File: src/rtl/sweep_sequencer.sv
// Frequency-sweep sequencer: tunes the synthesizer to each point, waits for lock
// and settle, triggers a capture, then hands the result to the host before moving on.
module sweep_sequencer #(
   parameter int PNT_W       = 12,
   parameter int SETTLE_W    = 16,
   parameter int ACK_TIMEOUT = 65535
) (
   input  logic                clk,
   input  logic                rst,
   input  logic                start,
   input  logic                abort,
   input  logic [PNT_W-1:0]    cfg_points,
   input  logic [SETTLE_W-1:0] cfg_settle,
   output logic                synth_req,
   output logic [PNT_W-1:0]    synth_idx,
   input  logic                synth_ack,
   output logic                conv_start,
   input  logic                conv_done,
   output logic                rd_req,
   input  logic                rd_ack,
   output logic                busy,
   output logic [PNT_W-1:0]    point_idx,
   output logic                sweep_done,
   output logic                err_timeout
);

   localparam int TO_W = $clog2(ACK_TIMEOUT + 1);
   localparam logic [TO_W-1:0] TO_LAST = TO_W'(ACK_TIMEOUT - 1);

   typedef enum logic [2:0] {
      S_IDLE      = 3'd0,
      S_TUNE      = 3'd1,
      S_SETTLE    = 3'd2,
      S_CONV      = 3'd3,
      S_WAIT_CONV = 3'd4,
      S_READOUT   = 3'd5,
      S_NEXT      = 3'd6,
      S_DONE      = 3'd7
   } state_t;

   state_t              state_q, state_d;
   logic [PNT_W-1:0]    points_q, points_d;
   logic [SETTLE_W-1:0] settle_q, settle_d;
   logic [SETTLE_W-1:0] settle_cnt_q, settle_cnt_d;
   logic [PNT_W-1:0]    point_idx_q, point_idx_d;
   logic [TO_W-1:0]     ack_cnt_q, ack_cnt_d;
   logic                conv_first_q, conv_first_d;
   logic                err_timeout_q, err_timeout_d;
   logic                busy_q, busy_d;
   logic                synth_req_q, synth_req_d;
   logic [PNT_W-1:0]    synth_idx_q, synth_idx_d;
   logic                conv_start_q, conv_start_d;
   logic                rd_req_q, rd_req_d;
   logic                sweep_done_q, sweep_done_d;
   logic                abort_hit_s;
   logic [PNT_W:0]      idx_inc_s;

   assign abort_hit_s = abort && (state_q != S_IDLE);
   assign idx_inc_s   = {1'b0, point_idx_q} + (PNT_W + 1)'(1);

   // Next-state and datapath updates; abort overrides every in-sweep event.
   always_comb begin
      state_d       = state_q;
      points_d      = points_q;
      settle_d      = settle_q;
      settle_cnt_d  = settle_cnt_q;
      point_idx_d   = point_idx_q;
      ack_cnt_d     = ack_cnt_q;
      conv_first_d  = conv_first_q;
      err_timeout_d = err_timeout_q;
      if (abort_hit_s) begin
         state_d = S_IDLE;
      end else begin
         case (state_q)
            S_IDLE: begin
               if (start && !abort) begin
                  state_d       = S_TUNE;
                  points_d      = (cfg_points == '0) ? PNT_W'(1) : cfg_points;
                  settle_d      = cfg_settle;
                  point_idx_d   = '0;
                  ack_cnt_d     = '0;
                  err_timeout_d = 1'b0;
               end else begin
                  state_d = S_IDLE;
               end
            end
            S_TUNE: begin
               if (synth_ack) begin
                  if (settle_q == '0) begin
                     state_d = S_CONV;
                  end else begin
                     state_d      = S_SETTLE;
                     settle_cnt_d = settle_q - SETTLE_W'(1);
                  end
               end else if (ack_cnt_q == TO_LAST) begin
                  state_d       = S_IDLE;
                  err_timeout_d = 1'b1;
               end else begin
                  ack_cnt_d = ack_cnt_q + TO_W'(1);
               end
            end
            S_SETTLE: begin
               if (settle_cnt_q == '0) begin
                  state_d = S_CONV;
               end else begin
                  settle_cnt_d = settle_cnt_q - SETTLE_W'(1);
               end
            end
            S_CONV: begin
               state_d      = S_WAIT_CONV;
               conv_first_d = 1'b1;
            end
            // The capture block's done flag is stale for one cycle after conv_start.
            S_WAIT_CONV: begin
               if (conv_first_q) begin
                  conv_first_d = 1'b0;
               end else if (conv_done) begin
                  state_d = S_READOUT;
               end else begin
                  state_d = S_WAIT_CONV;
               end
            end
            S_READOUT: begin
               if (rd_ack) begin
                  state_d = S_NEXT;
               end else begin
                  state_d = S_READOUT;
               end
            end
            S_NEXT: begin
               if (idx_inc_s == {1'b0, points_q}) begin
                  state_d = S_DONE;
               end else begin
                  state_d     = S_TUNE;
                  point_idx_d = idx_inc_s[PNT_W-1:0];
                  ack_cnt_d   = '0;
               end
            end
            S_DONE: begin
               state_d = S_IDLE;
            end
            default: begin
               state_d = S_IDLE;
            end
         endcase
      end
      busy_d       = (state_d != S_IDLE);
      synth_req_d  = (state_d == S_TUNE);
      conv_start_d = (state_d == S_CONV);
      rd_req_d     = (state_d == S_READOUT);
      sweep_done_d = (state_d == S_DONE);
      synth_idx_d  = point_idx_d;
   end

   // State, datapath and registered-output flops with synchronous reset.
   always_ff @(posedge clk) begin
      if (rst) begin
         state_q       <= S_IDLE;
         points_q      <= PNT_W'(1);
         settle_q      <= '0;
         settle_cnt_q  <= '0;
         point_idx_q   <= '0;
         ack_cnt_q     <= '0;
         conv_first_q  <= 1'b0;
         err_timeout_q <= 1'b0;
         busy_q        <= 1'b0;
         synth_req_q   <= 1'b0;
         synth_idx_q   <= '0;
         conv_start_q  <= 1'b0;
         rd_req_q      <= 1'b0;
         sweep_done_q  <= 1'b0;
      end else begin
         state_q       <= state_d;
         points_q      <= points_d;
         settle_q      <= settle_d;
         settle_cnt_q  <= settle_cnt_d;
         point_idx_q   <= point_idx_d;
         ack_cnt_q     <= ack_cnt_d;
         conv_first_q  <= conv_first_d;
         err_timeout_q <= err_timeout_d;
         busy_q        <= busy_d;
         synth_req_q   <= synth_req_d;
         synth_idx_q   <= synth_idx_d;
         conv_start_q  <= conv_start_d;
         rd_req_q      <= rd_req_d;
         sweep_done_q  <= sweep_done_d;
      end
   end

   assign busy        = busy_q;
   assign synth_req   = synth_req_q;
   assign synth_idx   = synth_idx_q;
   assign conv_start  = conv_start_q;
   assign rd_req      = rd_req_q;
   assign sweep_done  = sweep_done_q;
   assign err_timeout = err_timeout_q;
   assign point_idx   = point_idx_q;

endmodule

File: config.mk
export PLATFORM = asap7
export DESIGN_NAME = sweep_sequencer
export DESIGN_NICKNAME = d
export VERILOG_FILES = /design/src/rtl/sweep_sequencer.sv
export SDC_FILE = /design/constraint.sdc
export NUM_CORES = 1
export LEC_CHECK = 0
export BUFFER_PORTS_ARGS = -buffer_cell BUFx2_ASAP7_75t_R
export CORE_ASPECT_RATIO = 1.5
export CORE_MARGIN = 1
export CORE_UTILIZATION = 60
export CORNER = BC
export CTS_CLUSTER_SIZE = 8
export DETAILED_ROUTE_END_ITERATION = 10
export PLACE_DENSITY_LB_ADDON = 0.15
export SYNTH_ARGS = -nofsm -noshare
export SYNTH_HDL_FRONTEND = slang
export SYNTH_SLANG_ARGS = --single-unit
File: constraint.sdc
# times in ps, capacitances in fF
create_clock -name clk -period 310 [get_ports clk]
set_input_delay 31 -clock clk [delete_from_list [all_inputs] [get_ports clk]]
set_output_delay 31 -clock clk [all_outputs]
set_load 2 [all_outputs]
==> impl_metrics.yaml, run 1 <==
run_status:
  status: "complete, no violations"
logic_synthesis:
  avgSynthCellArea_sq_um: 0.125
  synth_async_sr_flop_share_pct: 0
  syn_area_sq_um: 82.3
  yosys_warnings: 1
  yosys_register_bits: 82
  synth_cell_types: 36
  yosysSeqAreaShare_pct: 29.1
  yosys_most_used_dff: "DFFHQNx1"
  synth_fp_nets: 694
  synthCells: 659
power_and_ir_drop:
  ir_drop_uv: 4040
  p_sw_uw: 329
  pwr-share-clk_pct: 28.9
  seqPwrFrac_pct: 45.2
  power_density_mw_per_mm2: 10500
  p_sw_share_pct: 33.8
  p_comb_share_pct: 25.8
  p_leak_nw: 59.1
  internal_power_uw: 644
hold_path:
  holdCritPathClass: "input port to flop"
  worstHoldStart: "cfg_points[0]"
global_route:
  gr-usage-all-layers_pct: 11.6
  grt_max_degree: 58
  grt_overflow: 0
  grt_pass1_vias: 6193
  grt_pass1_wl_mm: 2.89
worst_setup_path:
  rrSetupSlack_ps: 12
  cp-startpoint: "synth_idx[4]"
  worstSetupStartpointType: "flop"
  r2r_start: "synth_idx[4]"
  worstPathRequired_ps: 351
  reg2reg_depth: 9
  crit_end: "ack_cnt_q[6]"
  path_cells: "OR5x1 > BUFx6f > OR5x1 > OA31x2 > NAND2x1 > AND5x1 > BUFx3 > OR3x1 > AO32x1"
  path_common_cell: "OR5x1"
  cp-end-kind: "flop"
  crit_buf_inv: 2
  crit_family: "simple AND/OR/NAND/NOR gates"
  cp.depth: 9
  r2r_end: "ack_cnt_q[6]"
  arrival_ps: 339
  criticalPathCategory: "flop to flop"
  cp_max_fo: 15
  cp_slowest_stage_delay_ps: 52
  cp_slowest_cell: "AND5x1"
detailed_routing:
  via_count: 6575
  wl_mm: 1.81
  route.detailed.drc: 0
  drt-initial-drc-count: 201
  via_per_inst: 7.86
  ant_nets: 0
  drt_first_pass_iters: 4
  wire_per_inst_um: 2.16
place:
  placed_area_sq_um: 88.0
  post-dp-hpwl_mm: 1.31
  routabilityCongestion: 0.592
  place_ws_ps: 17.7
  portBuffers: 64
flow_run:
  maxCapViolCount: 0
clocking:
  cts.htree.levels: 3
  clk_latency_ps: 51
  clock_sinks: 82
  cts.clk_slew.worst_paths_ps: 25
  clk_path_buf_depth: 2
  post-cts-setup-buffer-count: 0
  root_buffer: "BUFx4"
  cts_resized: 0
  numCtsBuffers: 9
  cts_tree: "built"
  hold_buffers: 27
floorplanning:
  start_util_pct: 61.6
  ioPinCount: 65
  fp-row-count: 52
  core_area_sq_um: 133
  die-area_sq_um: 189
  die_y_um: 16.3
  dieWidth_um: 11.6
cells_and_area:
  antenna_cells: 0
  layout-drive-gt1-share_pct: 38.1
  syn2layout_area_growth_pct: 12.5
  fin_area_sq_um: 92.6
  fin_nets: 763
sta:
  worst_slack_ps: 11.7
  min_period_ps: 298
  grt_setup_unrepaired: "no"
  fin_crit_sh_pct: 96.2
  hold_viol: 0
  maxSlewViolCount: 0
  skew_ps: 5.21
  setup_total_negative_slack_ps: 0
  setup_viol: 0
  worstMarginPinSlew_ps: 112
  slew_headroom_pct: 65.2
  max_freq_mhz: 3350
==> worst reg2reg max path, stage delays in order (launching register included) <==
cell and delay, ps:
DFFHQNx1 44, OR5x1 44, BUFx6f 22, OR5x1 34, OA31x2 21, NAND2x1 14, AND5x1 52, BUFx3 29
OR3x1 12, AO32x1 17
==> registers in the layout, indices dropped and copies added, names as in the netlist <==
signal        count
rd_req            1
sweep_done        1
err_timeout       1
conv_start        1
state_q           3
settle_q         16
ack_cnt_q        16
points_q         12
synth_idx        12
settle_cnt_q     16
synth_req         1
conv_first_q      1
busy              1
==> layout by cell type (no fill, tap or decap), drive strengths merged <==
| cell type | Yosys | routed |
|---|---|---|
| BUF | 68 | 135 |
| DFFHQN | 82 | 82 |
| INV | 50 | 53 |
| NAND2 | 51 | 51 |
| OA211 | 41 | 41 |
| AO21 | 37 | 37 |
| OR3 | 34 | 34 |
| AND4 | 30 | 30 |
| NOR2 | 28 | 28 |
| OR2 | 20 | 20 |
| OAI21 | 19 | 19 |
| AOI21 | 19 | 19 |
| AND2 | 18 | 18 |
| AND3 | 18 | 18 |
| OR4 | 18 | 18 |
| XNOR2 | 16 | 16 |
| OR5 | 14 | 14 |
| AND5 | 14 | 14 |
| AO221 | 13 | 13 |
| OA21 | 12 | 12 |
| OA31 | 12 | 12 |
| AO32 | 12 | 12 |
| XOR2 | 8 | 8 |
| OAI22 | 5 | 5 |
| AOI211 | 4 | 4 |
| AO211 | 4 | 4 |
| CKINVDC | 0 | 4 |
| NAND3 | 3 | 3 |
| AOI221 | 3 | 3 |
| OA222 | 2 | 2 |
| AO31 | 1 | 1 |
| OA22 | 1 | 1 |
| AO33 | 1 | 1 |
| NOR3 | 1 | 1 |
==> through the flow <==
stage	util (%)	std cells	power [mW]	hold WS, ps
floorplan	-	659	0.665	42.1
global placement	65.9	794	0.695	48.3
detailed placement	65.9	794	0.697	48.0
CTS	69.4	837	0.971	8.58
global route	69.4	837	0.992	7.57
finish	69.4	837	0.974	8.99
==> synth_stat cells, types with 19 or more instances <==
library cell	n	share of area [%]
BUFx2	59	5.2
AO21x1	37	3.9
OAI21x1	19	2.7
NAND2x1	51	5.4
OA211x2	41	5.8
NOR2x1	28	3.0
INVx1	49	2.6
OR2x2	20	2.1
OR3x1	34	3.6
AOI21x1	19	2.7
DFFHQNx1	82	29
AND4x1	30	3.7
==> logic make-up (layout without fill, tap and decap cells) <==
logic type	after synthesis	after routing	share of synthesized area, %
compound gates	186	186	28.5
xor+xnor	24	24	4.68
flops	82	82	29.1
buf+inv	118	192	9.07
simple gates	249	249	28.7
==> power groups by stage <==
stage	Clock, mW	Sequential [mW]	Combinational (mW)
after floorplan	0	0.452	0.213
after global placement	0	0.456	0.239
after detailed placement	0	0.456	0.241
after CTS	0.281	0.440	0.249
after global routing	0.291	0.441	0.260
final	0.282	0.440	0.252
==> layout make-up <==
cell class | instances | area [sq um]
multi-input combinational | 459 | 50.9
fill | 680 | 40.9
sequential | 82 | 23.9
timing repair buffer | 126 | 9.93
tap | 104 | 3.03
inverter | 50 | 2.20
clock inverter | 7 | 1.71
clock buffer | 9 | 0.919
==> routing by layer <==
metal,vias to the layer above,wire (um),global-route usage (%)
M1,2555,-,-
M2,3562,621,23.6
M3,409,1000,26.9
M4,49,144,2.40
M5,0,44,2.67
M6,0,0,0
M7,-,0,0
==> worst min path at each step <==
| stage | endpoint | slack, ps | cells past startpoint |
|---|---|---|---|
| after floorplan | points_q[10] | 42 | 1 |
| after global placement | settle_cnt_q[8] | 48 | 1 |
| after detailed placement | settle_cnt_q[8] | 48 | 1 |
| after CTS | points_q[0] | 9 | 3 |
| after global routing | settle_q[8] | 8 | 3 |
| final | points_q[0] | 9 | 3 |
Note: power is estimated with default switching activity, not from simulation.
==> inputs of run 2 (changes only) <==
==> constraint.sdc (replaced) <==
# times in ps, capacitances in fF
create_clock -name clk -period 282 [get_ports clk]
set_input_delay 28.2 -clock clk [delete_from_list [all_inputs] [get_ports clk]]
set_output_delay 28.2 -clock clk [all_outputs]
set_load 2 [all_outputs]
==> run 2 against run 1 <==
- sequential share of layout area down 0.60 points
- cell count up 2.4%
- highest routed layer unchanged
- utilization up 1.7 points
- sequential cell count unchanged
- non-clock buffer count up 20
- sequential power up 9.8%
- setup slack worse by 6.9 ps
==> impl_metrics.yaml, run 2 (synthesized netlist as in run 1, its figures left out) <==
clocking:
  root_buffer: "BUFx4"
  clock_sinks: 82
  cts_tree: "built"
  cts.clk_slew.worst_paths_ps: 25
  numCtsBuffers: 9
  clk_latency_ps: 52
  cts.htree.levels: 3
  clk_path_buf_depth: 2
cells_and_area:
  layout_common_cells: "92 x BUFx2, 82 x DFFHQNx1, 51 x NAND2x1, 49 x INVx1, 46 x BUFx3"
  fillers: 719
  top_regs: "ack_cnt_q: 16 flops, settle_cnt_q: 16 flops, settle_q: 16 flops"
  antenna_cells: 0
  fin_area_sq_um: 94.8
  layout-drive-gt1-share_pct: 40.1
  layout_commonest_cell: "BUFx2"
  fin_nets: 783
  syn2layout_area_growth_pct: 15.2
sta:
  hold_viol: 0
  worstMarginPinSlew_ps: 135
  maxSlewViolCount: 0
  skew_ps: 5.49
  slew_headroom_pct: 57.9
  grt_setup_unrepaired: "no"
  setup_total_negative_slack_ps: 0
  min_period_ps: 277
  setup_viol: 0
  max_freq_mhz: 3610
  fin_crit_sh_pct: 98.3
floorplanning:
  fp-row-count: 52
  dieWidth_um: 11.6
  start_util_pct: 61.6
  die-area_sq_um: 189
  die_y_um: 16.3
  core_area_sq_um: 133
  ioPinCount: 65
worst_setup_path:
  crit_buf_inv: 2
  path_common_cell: "BUFx6f"
  r2r_start: "synth_idx[0]"
  worstSetupStartpointType: "flop"
  cp_slowest_cell: "OR5x2"
  r2r_end: "synth_idx[2]"
  worstPathRequired_ps: 324
  reg2reg_depth: 9
  cp_slowest_stage_delay_ps: 49
  cp_max_fo: 15
  criticalPathCategory: "flop to flop"
  cp-end-kind: "flop"
  rrSetupSlack_ps: 5
  crit_family: "simple AND/OR/NAND/NOR gates"
  arrival_ps: 319
  path_cells: "OR5x2 > BUFx6f > OR5x1 > OA31x2 > NAND2x1 > AND3x2 > BUFx6f > OA211x2 > AO221x1"
detailed_routing:
  drt_first_pass_iters: 4
  wire_per_inst_um: 2.16
  wl_m4_um: 161
  ant_nets: 0
  via_per_inst: 7.84
  via_count: 6719
  highest_layer: "M5"
  drt-initial-drc-count: 264
  wl_mm: 1.85
  wl_m3_um: 995
  drt-m2-wl_um: 625
  route.detailed.drc: 0
global_route:
  grt_pass1_vias: 6309
  grt_max_degree: 58
  gr-usage-all-layers_pct: 11.7
  grt_pass1_wl_mm: 2.92
  grt_overflow: 0
power_and_ir_drop:
  p_comb_share_pct: 26.1
  p_leak_nw: 62.3
  p_sw_uw: 367
  p_sw_share_pct: 33.9
  pwr-share-clk_pct: 29.2
  power_density_mw_per_mm2: 11400
  seqPwrFrac_pct: 44.7
  ir_drop_uv: 4420
  internal_power_uw: 714
place:
  portBuffers: 64
  placed_area_sq_um: 89.7
  post-dp-hpwl_mm: 1.33
  routabilityCongestion: 0.565
hold_path:
  holdCritPathClass: "input port to flop"
  whs_path_depth: 3
  worstHoldStart: "cfg_points[0]"
  holdPathEnd: "points_q[0]"
flow_run:
  maxCapViolCount: 0
run_status:
  status: "complete, no violations"
[run 2: cell types whose count changed in the layout (fill, tap and decap cells not counted), sizes merged]
cell | previous run | this run
BUF | 135 | 155
[run 2: how the worst max path moves through the flow]
stage,cells after the start,start,to
3_3_place_gp,9,synth_idx[4],ack_cnt_q[12]
6_report,9,synth_idx[0],synth_idx[2]
5_1_grt,9,synth_idx[0],synth_idx[2]
3_5_place_dp,9,synth_idx[4],ack_cnt_q[12]
2_1_floorplan,8,synth_idx[2],state_q[2]
4_1_cts,9,synth_idx[4],ack_cnt_q[12]
[run 2: power groups by stage]
stage / Combinational (mW) / Clock [mW] / Sequential (mW)
after detailed placement: 0.271 / 0 / 0.501
after CTS: 0.279 / 0.314 / 0.483
after global placement: 0.268 / 0 / 0.501
final: 0.282 / 0.315 / 0.483
after floorplan: 0.234 / 0 / 0.497
after global routing: 0.292 / 0.326 / 0.485
[run 2: layout make-up]
| type | count | area [sq um] | share of cell area (%) |
|---|---|---|---|
| multi-input combinational | 459 | 51.1 | 53.9 |
| sequential | 82 | 23.9 | 25.2 |
| timing repair buffer | 146 | 11.9 | 12.6 |
| tap | 104 | 3.03 | 3.20 |
| inverter | 50 | 2.20 | 2.32 |
| clock inverter | 7 | 1.75 | 1.85 |
| clock buffer | 9 | 0.919 | 0.969 |
[run 2: per-layer routing]
layer | global-route usage, % | vias up
M1 | - | 2595
M2 | 24.0 | 3613
M3 | 26.2 | 455
M4 | 2.47 | 56
M5 | 3.67 | 0
M6 | 0 | 0
M7 | 0 | -
[run 2: metrics by stage]
step / worst slack (ps) / std cells / total power [mW] / util (%) / hold WS [ps]
after floorplan: 0.639 / 659 / 0.730 / - / 39.3
after global placement: 4.53 / 811 / 0.769 / 67.2 / 48.4
after detailed placement: 2.89 / 811 / 0.771 / 67.2 / 48.3
after CTS: 2.99 / 854 / 1.08 / 70.7 / 5.39
after global routing: 0.321 / 857 / 1.10 / 71.0 / 5.00
final: 4.80 / 857 / 1.08 / 71.0 / 5.81
[run 2: worst min-delay path, stage by stage]
cell    delay (ps)
BUFx2           10
OR3x1           17
AO21x1          15
[run 2: timing repair]
item                                    in CTS  in global routing
endpoints found under the setup margin       0                 12
resized for setup                            0                  3
hold buffers                                27                  0
endpoints found under the hold margin       27                  0
setup buffers                                0                  2
==> inputs of run 3 (changes only) <==
--- a/config.mk
+++ b/config.mk
@@ -8,7 +8,7 @@
 export BUFFER_PORTS_ARGS = -buffer_cell BUFx2_ASAP7_75t_R
 export CORE_ASPECT_RATIO = 1.5
 export CORE_MARGIN = 1
-export CORE_UTILIZATION = 60
+export CORE_UTILIZATION = 35
 export CORNER = BC
 export CTS_CLUSTER_SIZE = 8
 export DETAILED_ROUTE_END_ITERATION = 10
==> constraint.sdc (replaced) <==
# times in ps, capacitances in fF
create_clock -name clk -period 270 [get_ports clk]
set_input_delay 27 -clock clk [delete_from_list [all_inputs] [get_ports clk]]
set_output_delay 27 -clock clk [all_outputs]
set_load 2 [all_outputs]
==> run 3 against run 2 <==
- register-to-register slack got worse by 3 ps
- highest routed layer unchanged
- clock power increased by 24%
- clock skew shrank 1.2 ps
- non-clock buffer count grew 7
==> impl_metrics.yaml, run 3 (synthesized netlist as in run 1, its figures left out) <==
worst_setup_path:
  cp_max_fo: 13
  cp-end-kind: "flop"
  arrival_ps: 310
  cp_slowest_stage_delay_ps: 42
  cp_slowest_cell: "OR5x1"
  worstSetupStartpointType: "flop"
  reg2reg_depth: 9
  criticalPathCategory: "flop to flop"
  path_cells: "OR5x1 > BUFx6f > OR5x1 > OA31x2 > NAND2x1 > AND5x1 > BUFx6f > OA31x2 > AO31x2"
  worstPathRequired_ps: 312
detailed_routing:
  drt_first_pass_iters: 4
  wl_m3_mm: 1.10
  wl_mm: 2.07
  wl_m4_um: 121
  wire_per_inst_um: 2.31
  via_count: 6639
  ant_nets: 0
  route.detailed.drc: 0
  drt-m2-wl_um: 797
  drt-initial-drc-count: 178
  via_per_inst: 7.39
clocking:
  post-cts-setup-buffer-count: 0
  clk_path_buf_depth: 2
  cts.htree.levels: 3
  cts_tree: "built"
  clock_sinks: 82
  numCtsBuffers: 9
  root_buffer: "BUFx4"
  cts.clk_slew.worst_paths_ps: 23
  cts_resized: 0
  clk_latency_ps: 51
global_route:
  grt_max_degree: 58
  busiest_layer: "M3"
  grt_pass1_vias: 6273
  gr-usage-all-layers_pct: 8.36
  grt_use_m3_pct: 18.1
  use_m2_pct: 18.0
  gr-usage-m4_pct: 1.85
  grt_pass1_wl_mm: 3.21
  grt_overflow: 0
run_status:
  status: "complete, no violations"
cells_and_area:
  fin_util_pct: 41.3
  syn2layout_area_growth_pct: 16.7
  top_regs: "ack_cnt_q: 16 flops, settle_cnt_q: 16 flops, settle_q: 16 flops"
  layout_commonest_cell: "BUFx2"
  layout-drive-gt1-share_pct: 40.9
  antenna_cells: 0
  fillers: 1178
  regArea_sq_um: 23.9
  fin_nets: 790
  layout_common_cells: "93 x BUFx2, 81 x DFFHQNx1, 55 x BUFx3, 51 x NAND2x1, 48 x INVx1"
  multi_input_area_sq_um: 50.9
sta:
  worst_slack_ps: 1.60
  setup_viol: 0
  hold_viol: 0
  grt_setup_unrepaired: "yes"
  max_freq_mhz: 3730
  slew_headroom_pct: 68.6
  fin_crit_sh_pct: 99.4
  worstMarginPinSlew_ps: 100
  skew_ps: 4.31
  maxSlewViolCount: 0
  min_period_ps: 268
floorplanning:
  dieWidth_um: 14.5
  die_y_um: 20.8
  fp-row-count: 69
  start_util_pct: 35.4
  die-area_sq_um: 302
  ioPinCount: 65
  core_area_sq_um: 232
place:
  post-dp-hpwl_mm: 1.51
  place_ws_ps: 1.22
  routabilityCongestion: 0.548
  portBuffers: 64
hold_path:
  whs_path_depth: 3
  holdCritPathClass: "input port to flop"
flow_run:
  maxCapViolCount: 0
power_and_ir_drop:
  ir_drop_uv: 4970
  p_leak_nw: 63.2
  power_density_mw_per_mm2: 12500
## run 3: cell types whose count changed in the layout (fill, tap and decap cells not counted), sizes merged
cell / before / now
BUF: 155 / 167
CKINVDC: 4 / 1
INV: 53 / 51
## run 3: where the power goes
group / total [mW] / switching, mW / internal, mW
Combinational: 0.301 / 0.149 / 0.153
Sequential: 0.503 / 0.0195 / 0.484
Clock: 0.392 / 0.181 / 0.211
## run 3: cell type report
class | count | share of cell area (%)
timing repair buffer | 153 | 12.8
clock buffer | 14 | 2.23
clock inverter | 2 | 0.441
multi-input combinational | 459 | 53.1
tap | 138 | 4.19
inverter | 50 | 2.31
sequential | 82 | 24.9
## run 3: stage by stage
stage	instance area [sq um]	TNS, ps	total power, mW	std cells	hold slack (ps)
after floorplan	82.5	-49.2	0.764	659	38.1
after global placement	91.3	0	0.811	853	48.7
after detailed placement	91.3	0	0.812	853	49.3
after CTS	95.9	0	1.20	897	3.94
after global routing	96.0	-11.2	1.23	898	3.32
final	96.0	0	1.20	898	6.24
## run 3: worst paths after layout
path,startpoint,endpoint,slack (ps)
max,synth_idx[3],ack_cnt_q[4],2
max reg2reg,synth_idx[3],ack_cnt_q[4],2
min,cfg_settle[7],settle_q[7],6
min reg2reg,settle_cnt_q[6],settle_cnt_q[6],50
## run 3: critical path: cells and delay by family, from the launching register on
kind / cells / cell delay [ps]
AO/OA/AOI/OAI: 3 / 61
buffers and inverters: 2 / 39
flip-flops: 1 / 40
AND/OR/NAND/NOR: 4 / 116
## run 3: repair_timing
| action | in CTS | in global routing |
|---|---|---|
| hold endpoints to repair | 28 | 0 |
| hold buffers | 28 | 0 |
| endpoints found under the setup margin | 0 | 4 |
## run 3: routing by layer
| layer | part of all wire [%] | up-vias |
|---|---|---|
| M1 | - | 2609 |
| M2 | 38 | 3673 |
| M3 | 53 | 310 |
| M4 | 5.8 | 47 |
| M5 | 2.7 | 0 |
| M6 | 0 | 0 |
| M7 | 0 | - |
